## config.mk

```make
export PLATFORM = ihp-sg13g2
export DESIGN_NAME = sram_fifo_stream
export DESIGN_NICKNAME = d
export VERILOG_FILES = /design/src/rtl/sram_fifo_pkg.sv /design/src/rtl/fifo_prefetch_buf.sv /design/src/rtl/sram_dualport.sv /design/src/rtl/sram_fifo_stream.sv
export SDC_FILE = /design/constraint.sdc
export NUM_CORES = 1
export LEC_CHECK = 0
export BUFFER_PORTS_ARGS = -buffer_cell sg13g2_buf_4
export CAP_MARGIN = 10
export CORE_ASPECT_RATIO = 1.25
export CORE_MARGIN = 24
export CORE_UTILIZATION = 50
export CTS_BUF_LIST = sg13g2_buf_4 sg13g2_buf_8 sg13g2_buf_16
export DETAILED_ROUTE_END_ITERATION = 8
export GPL_TIMING_DRIVEN = 1
export PLACE_DENSITY_LB_ADDON = 0.3
export REMOVE_ABC_BUFFERS = 1
export SYNTH_ARGS = -nofsm -noshare
export SYNTH_HDL_FRONTEND = slang
export SYNTH_SLANG_ARGS = --single-unit
```

## constraint.sdc

```tcl
create_clock -name clk_i -period 1.85 [get_ports clk_i]
set_clock_uncertainty 0.2 [all_clocks]
set_input_delay 0.4625 -clock clk_i [delete_from_list [all_inputs] [get_ports clk_i]]
set_output_delay 0.4625 -clock clk_i [all_outputs]
set_load 0.05 [all_outputs]
```

## src/rtl/sram_fifo_pkg.sv

```systemverilog
// Shared types and helpers for the SRAM-backed stream FIFO.
package sram_fifo_pkg;

  // Occupancy of the show-ahead prefetch buffer; the encoding equals the slot count.
  typedef enum logic [1:0] {
    EMPTY = 2'd0,
    ONE   = 2'd1,
    TWO   = 2'd2
  } slot_state_e;

  // Width needed to hold a count from 0 to depth inclusive.
  function automatic int cnt_w(input int depth);
    return $clog2(depth + 1);
  endfunction

  // Next pointer value, wrapping depth-1 -> 0 for any depth (no power-of-two masking).
  function automatic logic [31:0] ptr_inc(input logic [31:0] ptr, input logic [31:0] depth);
    return (ptr == depth - 32'd1) ? 32'd0 : ptr + 32'd1;
  endfunction

endpackage

```

## src/rtl/fifo_prefetch_buf.sv

```systemverilog
// Two-entry show-ahead buffer in front of the SRAM. Slot 0 is the head seen by
// the consumer. Words arrive either by bypass (straight from the producer) or
// from an SRAM read issued the previous cycle; the two never coincide.
//
//   state | meaning
//   EMPTY | no valid slot, head invalid
//   ONE   | slot 0 valid
//   TWO   | slots 0 and 1 valid
module fifo_prefetch_buf
  import sram_fifo_pkg::*;
#(
  parameter int WIDTH = 8
) (
  input  logic             clk_i,
  input  logic             rst_i,
  input  logic             byp_valid_i,
  input  logic [WIDTH-1:0] byp_data_i,
  input  logic             rd_issue_i,
  input  logic [WIDTH-1:0] ret_data_i,
  input  logic             pop_i,
  output logic             in_flight_o,
  output logic [1:0]       slots_o,
  output logic             out_valid_o,
  output logic [WIDTH-1:0] out_data_o
);

  slot_state_e      state_q, state_d;
  logic [WIDTH-1:0] slot0_q, slot0_d, slot1_q, slot1_d;
  logic             in_flight_q;
  logic             land;
  logic [WIDTH-1:0] land_data;

  // SRAM data is valid exactly one cycle after the read was issued.
  assign land      = byp_valid_i | in_flight_q;
  assign land_data = in_flight_q ? ret_data_i : byp_data_i;

  // State, slot storage and in-flight marker.
  always_ff @(posedge clk_i or posedge rst_i) begin
    if (rst_i) begin
      state_q     <= EMPTY;
      slot0_q     <= '0;
      slot1_q     <= '0;
      in_flight_q <= 1'b0;
    end else begin
      state_q     <= state_d;
      slot0_q     <= slot0_d;
      slot1_q     <= slot1_d;
      in_flight_q <= rd_issue_i;
    end
  end

  // Arriving words fill the first free slot after any pop has shifted slot 1 forward.
  always_comb begin
    state_d = state_q;
    slot0_d = slot0_q;
    slot1_d = slot1_q;
    case (state_q)
      EMPTY: begin
        if (land) begin
          slot0_d = land_data;
          state_d = ONE;
        end
      end
      ONE: begin
        if (pop_i && land) begin
          slot0_d = land_data;
        end else if (pop_i) begin
          state_d = EMPTY;
        end else if (land) begin
          slot1_d = land_data;
          state_d = TWO;
        end
      end
      TWO: begin
        if (pop_i) begin
          slot0_d = slot1_q;
          if (land) slot1_d = land_data;
          else      state_d = ONE;
        end
      end
      default: state_d = EMPTY;
    endcase
  end

  assign slots_o     = state_q;
  assign in_flight_o = in_flight_q;
  assign out_valid_o = (state_q != EMPTY);
  assign out_data_o  = slot0_q;

endmodule

```

## src/rtl/sram_dualport.sv

```systemverilog
// Behavioural model of the existing sram_dualport macro: one write port, one
// read port, read data registered one cycle after re_i. Contents are not reset.
module sram_dualport #(
  parameter int WIDTH = 8,
  parameter int DEPTH = 16,
  parameter int AW    = 4
) (
  input  logic             clk_i,
  input  logic             we_i,
  input  logic [AW-1:0]    waddr_i,
  input  logic [WIDTH-1:0] wdata_i,
  input  logic             re_i,
  input  logic [AW-1:0]    raddr_i,
  output logic [WIDTH-1:0] rdata_o
);

  logic [WIDTH-1:0] mem [DEPTH];

  // Synchronous write and registered read.
  always_ff @(posedge clk_i) begin
    if (we_i) mem[waddr_i] <= wdata_i;
    if (re_i) rdata_o <= mem[raddr_i];
  end

endmodule

```

## src/rtl/sram_fifo_stream.sv

```systemverilog
// SRAM-backed valid/ready FIFO with a two-entry show-ahead prefetch buffer.
// Optional build macro SRAM_FIFO_STREAM_ERR_EN enables the sticky err_o checker;
// without it err_o is tied low.
module sram_fifo_stream
  import sram_fifo_pkg::*;
#(
  parameter  int WIDTH     = 8,
  parameter  int DEPTH     = 16,
  parameter  int AF_THRESH = DEPTH - 2,
  parameter  int AE_THRESH = 2,
  localparam int CW        = cnt_w(DEPTH)
) (
  input  logic             clk_i,
  input  logic             rst_i,
  input  logic             in_valid_i,
  output logic             in_ready_o,
  input  logic [WIDTH-1:0] in_data_i,
  output logic             out_valid_o,
  input  logic             out_ready_i,
  output logic [WIDTH-1:0] out_data_o,
  output logic [CW-1:0]    count_o,
  output logic             almost_full_o,
  output logic             almost_empty_o,
  output logic             err_o
);

  localparam int PW = $clog2(DEPTH);

  logic [PW-1:0]    wr_ptr_q, rd_ptr_q;
  logic [CW-1:0]    cnt_q, sram_cnt_q;
  logic             push, pop, byp, sram_wr, rd_issue, in_flight;
  logic [1:0]       slots;
  logic [2:0]       occ;
  logic [WIDTH-1:0] rd_data;

  assign in_ready_o = (cnt_q != CW'(DEPTH));
  assign push       = in_valid_i & in_ready_o;
  assign pop        = out_valid_o & out_ready_i;

  // Bypass only when nothing older sits in or is leaving the SRAM, so order holds.
  assign byp     = push & (sram_cnt_q == '0) & ~in_flight & ((slots != 2'd2) | pop);
  assign sram_wr = push & ~byp;

  // A read may be issued if the slot it lands in will be free; counting the
  // same-cycle pop keeps back-to-back pops bubble-free.
  assign occ      = {1'b0, slots} + {2'b00, in_flight};
  assign rd_issue = (sram_cnt_q != '0) & ((occ < 3'd2) | ((occ == 3'd2) & pop));

  // Pointers and occupancy counters.
  always_ff @(posedge clk_i or posedge rst_i) begin
    if (rst_i) begin
      wr_ptr_q   <= '0;
      rd_ptr_q   <= '0;
      sram_cnt_q <= '0;
      cnt_q      <= '0;
    end else begin
      if (sram_wr)  wr_ptr_q <= PW'(ptr_inc(32'(wr_ptr_q), 32'(DEPTH)));
      if (rd_issue) rd_ptr_q <= PW'(ptr_inc(32'(rd_ptr_q), 32'(DEPTH)));
      case ({sram_wr, rd_issue})
        2'b10:   sram_cnt_q <= sram_cnt_q + CW'(1);
        2'b01:   sram_cnt_q <= sram_cnt_q - CW'(1);
        default: sram_cnt_q <= sram_cnt_q;
      endcase
      case ({push, pop})
        2'b10:   cnt_q <= cnt_q + CW'(1);
        2'b01:   cnt_q <= cnt_q - CW'(1);
        default: cnt_q <= cnt_q;
      endcase
    end
  end

  sram_dualport #(
    .WIDTH (WIDTH),
    .DEPTH (DEPTH),
    .AW    (PW)
  ) u_sram (
    .clk_i   (clk_i),
    .we_i    (sram_wr),
    .waddr_i (wr_ptr_q),
    .wdata_i (in_data_i),
    .re_i    (rd_issue),
    .raddr_i (rd_ptr_q),
    .rdata_o (rd_data)
  );

  fifo_prefetch_buf #(
    .WIDTH (WIDTH)
  ) u_prefetch (
    .clk_i       (clk_i),
    .rst_i       (rst_i),
    .byp_valid_i (byp),
    .byp_data_i  (in_data_i),
    .rd_issue_i  (rd_issue),
    .ret_data_i  (rd_data),
    .pop_i       (pop),
    .in_flight_o (in_flight),
    .slots_o     (slots),
    .out_valid_o (out_valid_o),
    .out_data_o  (out_data_o)
  );

  assign count_o        = cnt_q;
  assign almost_full_o  = (int'(cnt_q) >= AF_THRESH);
  assign almost_empty_o = (int'(cnt_q) <= AE_THRESH);

`ifdef SRAM_FIFO_STREAM_ERR_EN
  logic             stall_q;
  logic [WIDTH-1:0] stall_data_q;
  logic             err_q;

  // Remember stalled offers and latch any protocol or bookkeeping breach.
  // A word in flight from SRAM is counted with the slots it is about to enter.
  always_ff @(posedge clk_i or posedge rst_i) begin
    if (rst_i) begin
      stall_q      <= 1'b0;
      stall_data_q <= '0;
      err_q        <= 1'b0;
    end else begin
      stall_q      <= in_valid_i & ~in_ready_o;
      stall_data_q <= in_data_i;
      if ((stall_q & (~in_valid_i | (in_data_i != stall_data_q))) ||
          ((sram_cnt_q + CW'(slots) + CW'(in_flight)) != cnt_q))
        err_q <= 1'b1;
    end
  end

  assign err_o = err_q;
`else
  assign err_o = 1'b0;
`endif

endmodule

```

---- Yosys cells after proc, flatten, opt, wreduce, memory -nomap -nowiden ----
Memory sizes are Yosys's and may differ from the RTL's. A register that Yosys moved wholly into a read port is not among the register bits.
Cells that the tools add are included.
cells by class
  muxes and demuxes ....................... 23
  bitwise operators ....................... 13
  eq/ne operators ......................... 18
  magnitude comparators ................... 3
  add/subtract/negate cells ............... 7
  reductions and logical operators ........ 12
operators by type and width
  kind                                                             number
  2-to-1 mux 8 bit                                                 8
  case mux 8 bit (3 select lines)                                  1
  case mux 5 bit (2 select lines)                                  2
  case mux 8 bit (2 select lines)                                  1
  2-to-1 mux 2 bit                                                 6
  adder 5 x 1 -> 5 bit (second input constant)                     2
  inequality test 2 bit (second input constant)                    5
  subtractor 5 x 1 -> 5 bit (second input constant)                2
  adder 4 x 1 -> 4 bit (second input constant)                     2
  AND 1 bit                                                        8
  equality test 4 bit (second input constant)                      2
  2-to-1 mux 4 bit                                                 2
  AND reduction 4 bit                                              2
  nonzero test 2 bit                                               4
  equality test 2 x 1 -> 1 bit (second input constant)             3
  equality test 2 bit (second input constant)                      3
  case mux 2 bit (3 select lines)                                  1
  >= comparator 5 x 4 -> 1 bit (second input constant)             1
  less-or-equal comparator 5 x 2 -> 1 bit (second input constant)  1
  zero test 5 bit                                                  1
  inequality test 5 bit (second input constant)                    1
  AND reduction 5 bit                                              1
  nonzero test 5 bit                                               1
  inequality test 2 x 1 -> 1 bit (second input constant)           2
  other kinds (10)                                                 14
word-level totals
  register bits ........................... 37
  RAM bits ................................ 128
  memories ................................ 1
  output and inout bits ................... 18
memories
  name        words  width  rd ports  clocked after Yosys merged registers in  write ports  line                 RTL
  u_sram.mem  16     8      1         1                                        1            sram_dualport.sv:17  logic [WIDTH-1:0] mem [DEPTH];

---- Logic depth before layout (Yosys ltp) ----
Gate-level depths: netlist of the first run.
  depth in word-level cells ............... 10
  mapped depth ............................ 9
  gate-level depth less buffers ........... 6

---- Hierarchy ----
Synthesis of the first run repeated with hierarchy kept, for this count alone.
second synthesis, totals
  cell total of the unflattened synthesis .. 623
  area, all modules ....................... 15489.5 um^2
by module, submodules not included
  module             area each (um^2)  cells an instance  instances
  sram_dualport      11833.5           442                1
  sram_fifo_stream   1847.0            107                1
  fifo_prefetch_buf  1808.9            74                 1

---- Worst setup path before layout of the first run ----
No wires, ideal clock.
  path kind ............................... flip-flop to output port
  from .................................... register cnt_q[0], in the netlist count_o[0]
  to ...................................... output almost_empty_o
  data required time ...................... 1.187 ns
  cell stages (with the launch flop) ...... 4
  path buffers ............................ 1
  setup slack ............................. 0.043 ns
  arrival ................................. 1.145 ns
  path through ............................ dfrbpq_1 > buf_8 > and2_1 > nor4_1
between the ends
  longest elaborated chain between the ends .. 1
RTL lines
  what                                     line                     RTL
  start: declaration                       sram_fifo_stream.sv:30   logic [CW-1:0] cnt_q, sram_cnt_q;
  start signal: assignment                 sram_fifo_stream.sv:65   2'b10: cnt_q <= cnt_q + CW'(1);
  start signal: assignment                 sram_fifo_stream.sv:66   2'b01: cnt_q <= cnt_q - CW'(1);
  start signal: assignment                 sram_fifo_stream.sv:67   default: cnt_q <= cnt_q;
  less-or-equal comparator 5 x 2 -> 1 bit  sram_fifo_stream.sv:104  assign almost_empty_o = (int'(cnt_q) <= AE_THRESH);
  end: declaration                         sram_fifo_stream.sv:23   output logic almost_empty_o,
No other way between the ends.

---- Worst setup path after layout of the first run ----
  from .................................... register cnt_q[1], in the netlist count_o[1]
  to ...................................... output in_ready_o
between the ends
  longest elaborated chain between the ends .. 1
RTL lines
  what                   line                    RTL
  inequality test 5 bit  sram_fifo_stream.sv:36  assign in_ready_o = (cnt_q != CW'(DEPTH));
  end: declaration       sram_fifo_stream.sv:16  output logic in_ready_o,
No other way between the ends.

==> reports/results.txt, run 1 <==
Non-Filler Instances -> 834
Worst Path Arrival -> 1.07 ns
Post-detailed-route count of antenna-violating nets -> 0
Top library cells by usage in the layout, fill and taps aside -> 172 x sg13g2_dfrbpq_1, 154 x sg13g2_mux2_1, 136 x sg13g2_tiehi
First-pass GRT wire length -> 39540 um
Number of max-fanout violations in the final report -> 1
Count of buffers from port buffering -> 28
Post-route design area -> 0.01815 sq mm
Maximum root-to-sink buffer count -> 3
Synthesized-area fraction occupied by xor and xnor cells -> 1.504%
Die outline area -> 0.05017 sq mm
Failing checks -> fanout limit
Main flop type after synthesis -> sg13g2_dfrbpq_1
Most frequent standard cell in the layout excluding fill and tap cells -> sg13g2_dfrbpq_1
Maximum operating frequency -> 577.9 MHz
Number of register bits inferred by synthesis -> 173
Worst reg2reg setup slack -> 0.16 ns
Static leakage -> 0.8948 uW
Overall global routing resource usage -> 6.937%
Initial antenna violation count -> 0
Slew headroom -> 79.16%
1st-iter DRT viols -> 224
Fin crit period -> 1.730 ns
Via density per instance -> 6.061
Yosys warning total -> 1
Cell depth of the worst min-delay path -> 2
Critical Path Source Type -> flop
DRC violation count after routing -> 0
P per Cell Area -> 932.3 mW/mm^2
Core ar. -> 0.03026 sq mm
Worst-margin pin slew -> 0.5224 ns
Maximum number of pins on one net before global-route repair -> 17
Synthesized area per cell -> 26.13 sq um
Number of instances in the synthesized netlist -> 591
Area Growth Syn to Fin -> 17.49%
Clock Latency Late Sink -> 0.37 ns
Bufs and invs on worst path -> 1
Cell area after synthesis -> 0.01544 sq mm
Portion of the clock cycle consumed by the worst path in the final layout -> 93.53%
Cell area reported after detailed placement -> 0.01654 sq mm
Site row count -> 51
Clock-pin transition on the worst setup and hold timing paths -> 0.03 ns
Fraction of layout cells with a size suffix above 1 -> 14.51%
Vias in the first global route -> 5607
Combinational family with the most area after synthesis -> multiplexers
Data required time of the worst path -> 1.19 ns
Ordered list of cells on the worst path -> nor4_2, nand2_1, buf_4
Simple-gate share of the synthesized area -> 5.968%
Final antenna diode count -> 0
Util after Layout -> 59.97%
Pins over their slew limit -> 0
CP Capture Type -> output port
WHS -> 0.09848 ns
Tapcells inserted -> 0
Final global-route overflow total -> 0
Final setup violation count -> 0
Source of the worst hold timing path -> u_prefetch.out_data_o[3]$_DFFE_PP0P_
Highest cell delay on the worst timing path -> 0.24 ns
Number of nets in the final layout -> 835
Launch instance of the worst register-to-register path -> count_o[0]$_DFFE_PP0P_
Number of cells on the worst reg-to-reg path -> 7
Per-cell routed wire length -> 29.80 um
Die height -> 244.5 um
Hold crit path type -> flop to flop
Worst slack at placement -> 0.04957 ns
HPWL after detailed placement -> 18860 um
TritonCTS clock tree -> built
Number of primary I/O pins -> 30
Largest fanout on the critical path -> 7
Critical path's top delay family -> simple AND/OR/NAND/NOR gates
Mux cell area share after synthesis -> 28.09%
Outcome -> finished, violations left
IR Drop Worst-Case VDD -> 0.009454 V
# H-tree levels -> 5
Critical Path Slowest Stage Cell -> sg13g2_dfrbpq_1
X dimension of the die -> 205.2 um
Least setup slack across all paths after layout -> 0.1197 ns
Final GP Congestion -> 0.4986
Share of the yosys chip area belonging to registers -> 54.88%
Kind of critical path -> flop to output port
Total number of vias -> 5055
Drt first pass iters -> 4
Compound-Gate Fraction of Synth Area -> 2.314%
Root buffer cell -> sg13g2_buf_8
Number of clock sinks seen by CTS -> 173
Number of distinct library cells after synthesis -> 40
Cell Count Post-Placement -> 769
Final hold vios -> 0
Hold path endpoint -> u_prefetch.out_data_o[3]$_DFFE_PP0P_
Maxcap violations -> 0
Total Routed Length -> 24850 um
TritonCTS buffer count -> 49
Initial cell density of the core -> 51.04%
Critical register-to-register path endpoint -> u_sram.mem[2][2]$_DFFE_PP_
## registers in the layout (all words and copies together), names as in the netlist
| name | cells |
|---|---|
| rd_ptr_q | 4 |
| sram_cnt_q | 5 |
| u_sram.rdata_o | 8 |
| u_prefetch.slots_o | 2 |
| count_o | 5 |
| u_prefetch.in_flight_o | 1 |
| u_prefetch.out_data_o | 8 |
| u_sram.mem | 128 |
| wr_ptr_q | 4 |
| u_prefetch.slot1_q | 8 |
## Yosys cell counts (5+ instances only)
cell | count | area (sq um)
sg13g2_and2_1 | 6 | 54.43
sg13g2_buf_4 | 14 | 203.2
sg13g2_nor3_2 | 6 | 97.98
sg13g2_inv_1 | 16 | 87.09
sg13g2_nand2_1 | 15 | 108.9
sg13g2_dlygate4sd2_1 | 8 | 116.1
sg13g2_mux2_1 | 154 | 2794
sg13g2_a21oi_1 | 5 | 45.36
sg13g2_buf_1 | 9 | 65.32
sg13g2_o21ai_1 | 9 | 81.65
sg13g2_buf_2 | 12 | 108.9
sg13g2_nor3_1 | 16 | 145.2
sg13g2_mux4_1 | 40 | 1524
sg13g2_xnor2_1 | 13 | 188.7
sg13g2_a221oi_1 | 8 | 116.1
sg13g2_dfrbpq_1 | 173 | 8475
sg13g2_nand4_1 | 5 | 54.43
sg13g2_buf_8 | 20 | 471.7
sg13g2_nor2_1 | 18 | 130.6
sg13g2_or4_1 | 5 | 72.58
sg13g2_nand3_1 | 5 | 45.36
## stage by stage
step	TNS [ns]	total power, uW
after floorplan	-4.151	11870
after global placement	0	13000
after detailed placement	0	13190
after CTS	0	17010
after global routing	-0.0003755	17650
final	0	16920
## worst register-to-register path, stage delays in order, from the launching register on
cell	delay, ns
sg13g2_dfrbpq_1	0.24
sg13g2_or4_1	0.25
sg13g2_o21ai_1	0.16
sg13g2_a21o_2	0.17
sg13g2_buf_2	0.12
sg13g2_or4_1	0.10
sg13g2_buf_4	0.14
sg13g2_mux2_1	0.18
## what timing repair did
item | in CTS | in global routing
setup buffers | 0 | 3
gates resized for setup | 0 | 2
endpoints found under the setup margin | 0 | 19
hold buffers | 0 | 0
## cell families (layout without fill, tap and decap cells)
logic type | count (synthesis) | in the layout
AND/OR/NAND/NOR | 93 | 93
flip-flops | 173 | 173
multiplexers | 195 | 195
other | 2 | 137
XOR/XNOR | 16 | 16
AO/OA/AOI/OAI | 31 | 31
buffers and inverters | 81 | 189
## final cells by class
cell class	instances	area [sq um]
Inverter	17	94.35
Fill cell	1455	12110
Timing Repair Buffer	110	1145
Sequential cell	173	8477
Multi-Input combinational cell	335	5861
Clock buffer	49	1504
Clock inverter	13	70.76
Tie cell	137	994.3
## report_power, final
part           internal (uW)  switching, uW
sequential              7600            781
combinational           2810           1950
clock                   2580           1190
## layer usage
| layer | track usage, % | vias to the layer above | wire, um |
|---|---|---|---|
| Metal5 | 0 | - | 0 |
| Metal4 | 0.01781 | 0 | 406 |
| Metal3 | 10.34 | 68 | 10310 |
| Metal2 | 18.31 | 2331 | 14130 |
| Metal1 | - | 2656 | - |
## worst max-delay path by stage
stage | start | endpoint | slack [ns] | cells past startpoint
after detailed placement | out_ready_i | u_sram.mem[11][0]$_DFFE_PP_ | 0.05 | 8
after global placement | out_ready_i | u_sram.mem[10][0]$_DFFE_PP_ | 0.06 | 7
after global routing | count_o[0]$_DFFE_PP0P_ | u_sram.mem[1][5]$_DFFE_PP_ | -0.0004 | 7
final | count_o[1]$_DFFE_PP0P_ | in_ready_o | 0.12 | 3
after floorplan | rd_ptr_q[0]$_DFFE_PP0P_ | u_sram.rdata_o[1]$_DFFE_PP_ | -0.23 | 3
after CTS | count_o[1]$_DFFE_PP0P_ | almost_empty_o | 0.03 | 3
No activity file was read; power rests on OpenSTA's default activity.
==> inputs of run 2 (changes only) <==
Settings changed: SYNTH_HIERARCHICAL set to 1.
==> run 2 against run 1 <==
- the run still ends with fanout limit unresolved
- combinational power rose by 10%
- flip-flop and latch count did not move
- worst setup slack got worse by 0.021 ns
- area after synthesis rose by 0.29%
- core utilization rose by 1.8 points
- design area rose by 3.0%
- critical endpoint is now almost_empty_o
- largest cell class unchanged
==> reports/results.txt, run 2 <==
Outcome -> finished, violations left
Failing checks -> fanout limit
Critical Path Slowest Stage Cell -> sg13g2_dfrbpq_1
Cell with the most instances after synthesis -> sg13g2_mux2_1
First-pass GRT wire length -> 41960 um (+6.1%)
Critical Path Source Type -> flop
Largest fanout on the critical path -> 5 (-2)
P per Cell Area -> 932.2 mW/mm^2 (about the same)
Yosys warning total -> 5 (+4)
Pins over their slew limit -> 0 (unchanged)
TritonCTS buffer count -> 49 (unchanged)
Number of primary I/O pins -> 30 (unchanged)
Final global-route overflow total -> 0 (unchanged)
Fin crit period -> 1.752 ns (+0.02148 ns)
Bufs and invs on worst path -> 2 (+1)
Util after Layout -> 61.75% (+1.8 points)
Worst Path Arrival -> 1.09 ns (+0.02 ns)
Via density per instance -> 5.975 (-1.4%)
DRC violation count after routing -> 0 (unchanged)
Static leakage -> 0.8730 uW (-2.4%)
TritonCTS clock tree -> built
Maximum root-to-sink buffer count -> 3 (unchanged)
Total Routed Length -> 26360 um (+6.0%)
Maximum operating frequency -> 570.8 MHz (-1.2%)
Number of clock sinks seen by CTS -> 173 (unchanged)
Final antenna diode count -> 0 (unchanged)
Hold crit path type -> flop to flop
Tapcells inserted -> 0 (unchanged)
Clock-pin transition on the worst setup and hold timing paths -> 0.03 ns (about the same)
CP Capture Type -> output port
Top cell type's share of synthesized area -> 54.72% (-0.16 points)
HPWL after detailed placement -> 19390 um (+2.8%)
Per-cell routed wire length -> 29.71 um (-0.30%)
Biggest register -> u_sram/mem
Site row count -> 51 (unchanged)
WL Metal4 -> 549 um (+35%)
Most frequent standard cell in the layout excluding fill and tap cells -> sg13g2_mux2_1
Largest cells by area after synthesis -> sg13g2_dfrbpq_1 55%, sg13g2_mux2_1 25%, sg13g2_mux4_1 4.4%
Core ar. -> 0.03026 sq mm (unchanged)
Drt first pass iters -> 4 (unchanged)
Main flop type after synthesis -> sg13g2_dfrbpq_1
Die outline area -> 0.05029 sq mm (+0.23%)
Max reg flops -> 128 (unchanged)
Number of distinct library cells after synthesis -> 43 (+7.5%)
Number of register bits inferred by synthesis -> 173 (unchanged)
Total routed wire length on the Metal2 layer -> 15180 um (+7.4%)
Post-CTS Hold Buffers -> 0 (unchanged)
X dimension of the die -> 205.4 um (+0.11%)
IR Drop Worst-Case VDD -> 0.009098 V (-3.8%)
Maxcap violations -> 0 (unchanged)
Most frequent cells after synthesis -> 212 x sg13g2_mux2_1, 173 x sg13g2_dfrbpq_1, 23 x sg13g2_nor2_1
Maximum number of pins on one net before global-route repair -> 17 (unchanged)
Cell area after synthesis -> 0.01549 sq mm (+0.29%)
Highest cell delay on the worst timing path -> 0.18 ns (-0.06 ns)
Die height -> 244.8 um (+0.12%)
Top library cells by usage in the layout, fill and taps aside -> 212 x sg13g2_mux2_1, 173 x sg13g2_dfrbpq_1, 136 x sg13g2_tiehi
Dominant cell type by area after synthesis -> sg13g2_dfrbpq_1
Critical path's top delay family -> buffers and inverters
Slew headroom -> 87.86% (+8.7 points)
Metal3 Wirelength -> 10630 um (+3.1%)
Final hold vios -> 0 (unchanged)
Fraction of layout cells with a size suffix above 1 -> 16.01% (+1.5 points)
Clock Latency Late Sink -> 0.37 ns (about the same)
Total number of vias -> 5300 (+4.8%)
Root buffer cell -> sg13g2_buf_8
Share of the yosys chip area belonging to registers -> 54.72% (-0.16 points)
Worst-margin pin slew -> 0.3044 ns (-0.2181 ns)
Vias in the first global route -> 5898 (+5.2%)
Synthesized area per cell -> 24.86 sq um (-4.9%)
Count of buffers from port buffering -> 28 (unchanged)
Ordered list of cells on the worst path -> buf_1, or2_1, nor3_1, buf_4
Tot Pwr -> 17420 uW (+3.0%)
Number of nets in the final layout -> 888 (+6.3%)
Number of max-fanout violations in the final report -> 1 (unchanged)
Number of instances in the synthesized netlist -> 623 (+5.4%)
Data required time of the worst path -> 1.19 ns (about the same)
Area Growth Syn to Fin -> 20.63%
Portion of the clock cycle consumed by the worst path in the final layout -> 94.69% (+1.2 points)
Initial cell density of the core -> 51.19% (+0.15 points)
Final GP Congestion -> 0.4982 (about the same)
Overall global routing resource usage -> 7.338% (+0.40 points)
1st-iter DRT viols -> 252 (+13%)
Final setup violation count -> 0 (unchanged)
Kind of critical path -> flop to output port
Initial antenna violation count -> 0 (unchanged)
# H-tree levels -> 5 (unchanged)
Post-detailed-route count of antenna-violating nets -> 0 (unchanged)
==> run 2: cell count changes in the layout (fill, tap and decap cells not counted), sizes merged, moves of 6 or more <==
cell    before  now
mux2       155  221
mux4        40   18
nor3        22   10
buf        159  169
inv         30   22
nand2b       4   12
nor2        18   26
a21oi        7   13
nand3b       0    6
==> run 2: power by group <==
part / switching [uW] / internal, uW
combinational: 2160 / 3090
sequential: 763 / 7610
clock: 1210 / 2580
==> run 2: repair_timing <==
| item | CTS | global route |
|---|---|---|
| setup endpoints to repair | 1 | 63 |
| resized for setup | 1 | 5 |
| setup buffers | 0 | 0 |
==> run 2: layout make-up <==
class                      instances  area, sq um
sequential                       173         8475
inverter                           9        50.80
timing repair buffer             120         1323
multi-input combinational        386         6267
tie                              137        994.3
clock inverter                    13        70.76
clock buffer                      49         1504
fill                            1413        11570
==> run 2: worst register-to-register path: cells and delay by family, from the launching register on <==
kind                   cells  stage delay [ns]
DFF                        1             0.19
muxes                      1             0.17
AOI/OAI and AO/OA          3             0.30
buffers and inverters      1             0.16
and+or+nand+nor            4             0.61
==> run 2: final timing paths <==
kind | start | to | slack (ns) | cells past startpoint
min | sram_cnt_q[2]$_DFFE_PP0P_ | sram_cnt_q[2]$_DFFE_PP0P_ | 0.1 | 1
min in group asynchronous | rst_i | u_prefetch/slots_o[0]$_DFFE_PP0P_ | 0.22 | 2
max in group asynchronous | rst_i | wr_ptr_q[1]$_DFFE_PP0P_ | 0.89 | 3
max reg2reg | u_prefetch/slots_o[0]$_DFFE_PP0P_ | u_sram/mem[1][0]$_DFFE_PP_ | 0.11 | 9
min reg2reg | sram_cnt_q[2]$_DFFE_PP0P_ | sram_cnt_q[2]$_DFFE_PP0P_ | 0.1 | 1
max | count_o[2]$_DFFE_PP0P_ | almost_empty_o | 0.1 | 4
==> run 2: cell families after synthesis <==
| group | Yosys count | synth area share (%) |
|---|---|---|
| and+or+nand+nor | 99 | 6.103 |
| DFF | 173 | 54.72 |
| buffers and inverters | 62 | 4.920 |
| other | 2 | 0.09371 |
| xor gates and xnor gates | 17 | 1.593 |
| muxes | 239 | 30.42 |
| AOI/OAI and AO/OA | 31 | 2.155 |
==> run 2: routing by layer <==
| metal | part of all wire, % | vias to the layer above | global-route usage, % |
|---|---|---|---|
| Metal5 | 0 | - | 0 |
| Metal1 | - | 2766 | - |
| Metal2 | 58 | 2462 | 19.60 |
| Metal3 | 40 | 72 | 10.59 |
| Metal4 | 2.1 | 0 | 0.2494 |
==> run 2: per-stage QoR <==
stage	std cells	TNS, ns	hold slack, ns	worst slack (ns)	area, sq um
floorplan	705	-19.28	0.06803	-0.3135	15760
global placement	825	-5.240	0.08149	-0.1675	17080
detailed placement	825	-6.441	0.08339	-0.1712	17080
CTS	887	0	0.07847	0.03112	18660
global route	887	-0.01515	0.06631	-0.005732	18680
finish	887	0	0.09515	0.09822	18680
==> inputs of run 3 (changes only) <==
Settings changed: REMOVE_ABC_BUFFERS 1 to unset, SYNTH_HIERARCHICAL 1 to unset.
==> run 3 against run 2 <==
- the run still ends with fanout limit unresolved
- die area down 0.23%
- via count down 3.3%
- first-iteration DRC count up 16%
- core utilization down 1.9 points
- fmax up 1.2%
- design area down 3.0%
- sequential power about the same
- non-clock buffer count down 8
- routed wire length down 2.0%
- largest power group unchanged
- highest routed layer is now Metal5
==> reports/results.txt, run 3 (same netlist as run 1, synthesis figures left out) <==
Worst Path Arrival -> 1.07 ns (-0.02 ns)
Number of max-fanout violations in the final report -> 1 (unchanged)
Clock Latency Late Sink -> 0.37 ns (about the same)
Worst-margin pin slew -> 0.5469 ns (+0.2426 ns)
Final hold vios -> 0 (unchanged)
Maximum operating frequency -> 577.6 MHz (+1.2%)
Slew headroom -> 78.19% (-9.7 points)
Util after Layout -> 59.90% (-1.9 points)
TritonCTS buffer count -> 49 (unchanged)
Site row count -> 51 (unchanged)
Clock-pin transition on the worst setup and hold timing paths -> 0.03 ns (about the same)
Fraction of layout cells with a size suffix above 1 -> 14.35% (-1.7 points)
Static leakage -> 0.8955 uW (+2.6%)
Post-CTS Hold Buffers -> 0 (unchanged)
Filler Cells Inserted -> 1438 (+1.8%)
Largest fanout on the critical path -> 7 (+2)
Maximum number of pins on one net before global-route repair -> 17 (unchanged)
Tapcells inserted -> 0 (unchanged)
Pins over their slew limit -> 0 (unchanged)
Cell depth of the worst min-delay path -> 2 (+1)
Root buffer cell -> sg13g2_buf_8
Failing checks -> fanout limit
# H-tree levels -> 5 (unchanged)
Metal3 Wirelength -> 10560 um (-0.65%)
1st-iter DRT viols -> 293 (+16%)
Number of nets in the final layout -> 837 (-5.7%)
DRC violation count after routing -> 0 (unchanged)
CP Capture Type -> output port
Number of clock sinks seen by CTS -> 173 (unchanged)
Drt first pass iters -> 4 (unchanged)
Cell Count Post-Placement -> 771 (-6.5%)
Die outline area -> 0.05017 sq mm (-0.23%)
Per-cell routed wire length -> 30.89 um (+4.0%)
X dimension of the die -> 205.2 um (-0.11%)
Critical Path Source Type -> flop
Maxcap violations -> 0 (unchanged)
Setup total negative slack -> 0 ns (unchanged)
Core ar. -> 0.03026 sq mm (unchanged)
Final antenna diode count -> 0 (unchanged)
Total routed wire length on the Metal2 layer -> 14480 um (-4.6%)
Final global-route overflow total -> 0 (unchanged)
Top library cells by usage in the layout, fill and taps aside -> 173 x sg13g2_dfrbpq_1, 154 x sg13g2_mux2_1, 136 x sg13g2_tiehi
Post-detailed-route count of antenna-violating nets -> 0 (unchanged)
Final GP Congestion -> 0.5132 (+3.0%)
Vias in the first global route -> 5430 (-7.9%)
Non-Filler Instances -> 836 (-5.7%)
Via density per instance -> 6.129 (+2.6%)
Number of cells on the worst reg-to-reg path -> 7 (-2)
Outcome -> finished, violations left
Post-route design area -> 0.01812 sq mm (-3.0%)
WL Metal4 -> 773 um (+41%)
Kind of critical path -> flop to output port
Final setup violation count -> 0 (unchanged)
Area Growth Syn to Fin -> 17.35%
Hold crit path type -> flop to flop
First-pass GRT wire length -> 39660 um (-5.5%)
P per Cell Area -> 937.5 mW/mm^2 (+0.57%)
Maximum root-to-sink buffer count -> 3 (unchanged)
Total Routed Length -> 25820 um (-2.0%)
Data required time of the worst path -> 1.19 ns (about the same)
Total number of vias -> 5124 (-3.3%)
IR Drop Worst-Case VDD -> 0.007340 V (-19%)
Initial antenna violation count -> 0 (unchanged)
Die height -> 244.5 um (-0.12%)
Biggest register -> u_sram.mem
Count of buffers from port buffering -> 28 (unchanged)
Cell area reported after detailed placement -> 0.01651 sq mm (-3.4%)
TritonCTS clock tree -> built
Max reg flops -> 128 (unchanged)
Most frequent standard cell in the layout excluding fill and tap cells -> sg13g2_dfrbpq_1
Initial cell density of the core -> 51.04% (-0.15 points)
Overall global routing resource usage -> 7.030% (-0.31 points)
Unrepaired setup endpoints after global routing -> false
HPWL after detailed placement -> 19000 um (-2.0%)
Portion of the clock cycle consumed by the worst path in the final layout -> 93.59% (-1.1 points)
Fin crit period -> 1.731 ns (-0.02037 ns)
Number of primary I/O pins -> 30 (unchanged)
-- run 3: layer usage --
metal / track usage, % / vias to the layer above / part of all wire (%)
Metal1: - / 2662 / -
Metal2: 18.50 / 2357 / 56
Metal3: 10.45 / 101 / 41
Metal4: 0.1158 / 4 / 3.0
Metal5: 0 / - / 0.046
-- run 3: layout make-up --
class | count | area, sq um | share of cell area, %
Clock buffer | 49 | 1504 | 8.299
Sequential cell | 173 | 8475 | 46.76
Tie cell | 137 | 994.3 | 5.486
Multi-Input combinational cell | 335 | 5850 | 32.28
Inverter | 17 | 94.35 | 0.5206
Timing Repair Buffer | 112 | 1136 | 6.267
Clock inverter | 13 | 70.76 | 0.3904
-- run 3: worst paths after layout --
kind / start / end / slack [ns]
max reg2reg: u_prefetch.slots_o[1]$_DFFE_PP0P_ / u_sram.mem[14][6]$_DFFE_PP_ / 0.13
min reg2reg: u_prefetch.out_data_o[0]$_DFFE_PP0P_ / u_prefetch.out_data_o[0]$_DFFE_PP0P_ / 0.10
max: count_o[0]$_DFFE_PP0P_ / in_ready_o / 0.12
min in group asynchronous: rst_i / u_prefetch.out_data_o[4]$_DFFE_PP0P_ / 0.18
max in group asynchronous: rst_i / count_o[4]$_DFFE_PP0P_ / 0.87
min: u_prefetch.out_data_o[0]$_DFFE_PP0P_ / u_prefetch.out_data_o[0]$_DFFE_PP0P_ / 0.10
-- run 3: stage by stage --
step | worst slack (ns) | total power [uW] | hold WS, ns
after global routing | 0.002923 | 17690 | 0.07367
after CTS | 0.01930 | 17050 | 0.06751
after detailed placement | -0.007307 | 13220 | 0.09367
after floorplan | 0.04294 | 12170 | 0.07408
after global placement | -0.01645 | 13040 | 0.09035
final | 0.1186 | 16990 | 0.1042
-- run 3: worst max-delay path, stage by stage (launching register included) --
cell             delay (ns)
sg13g2_dfrbpq_1        0.18
sg13g2_buf_2           0.11
sg13g2_nor4_2          0.20
sg13g2_nand2_1         0.09
sg13g2_buf_4           0.12
-- run 3: where the power goes --
part	internal (uW)	switching [uW]
registers	7600	786
logic	2820	2010
clock network	2580	1200
total	13000	3990
-- run 3: repair_timing --
item / 4_1_cts / 5_1_grt
resized for setup: 0 / 8
pin swaps: 1 / 2
endpoints found under the setup margin: 1 / 41
setup buffers: 1 / 2
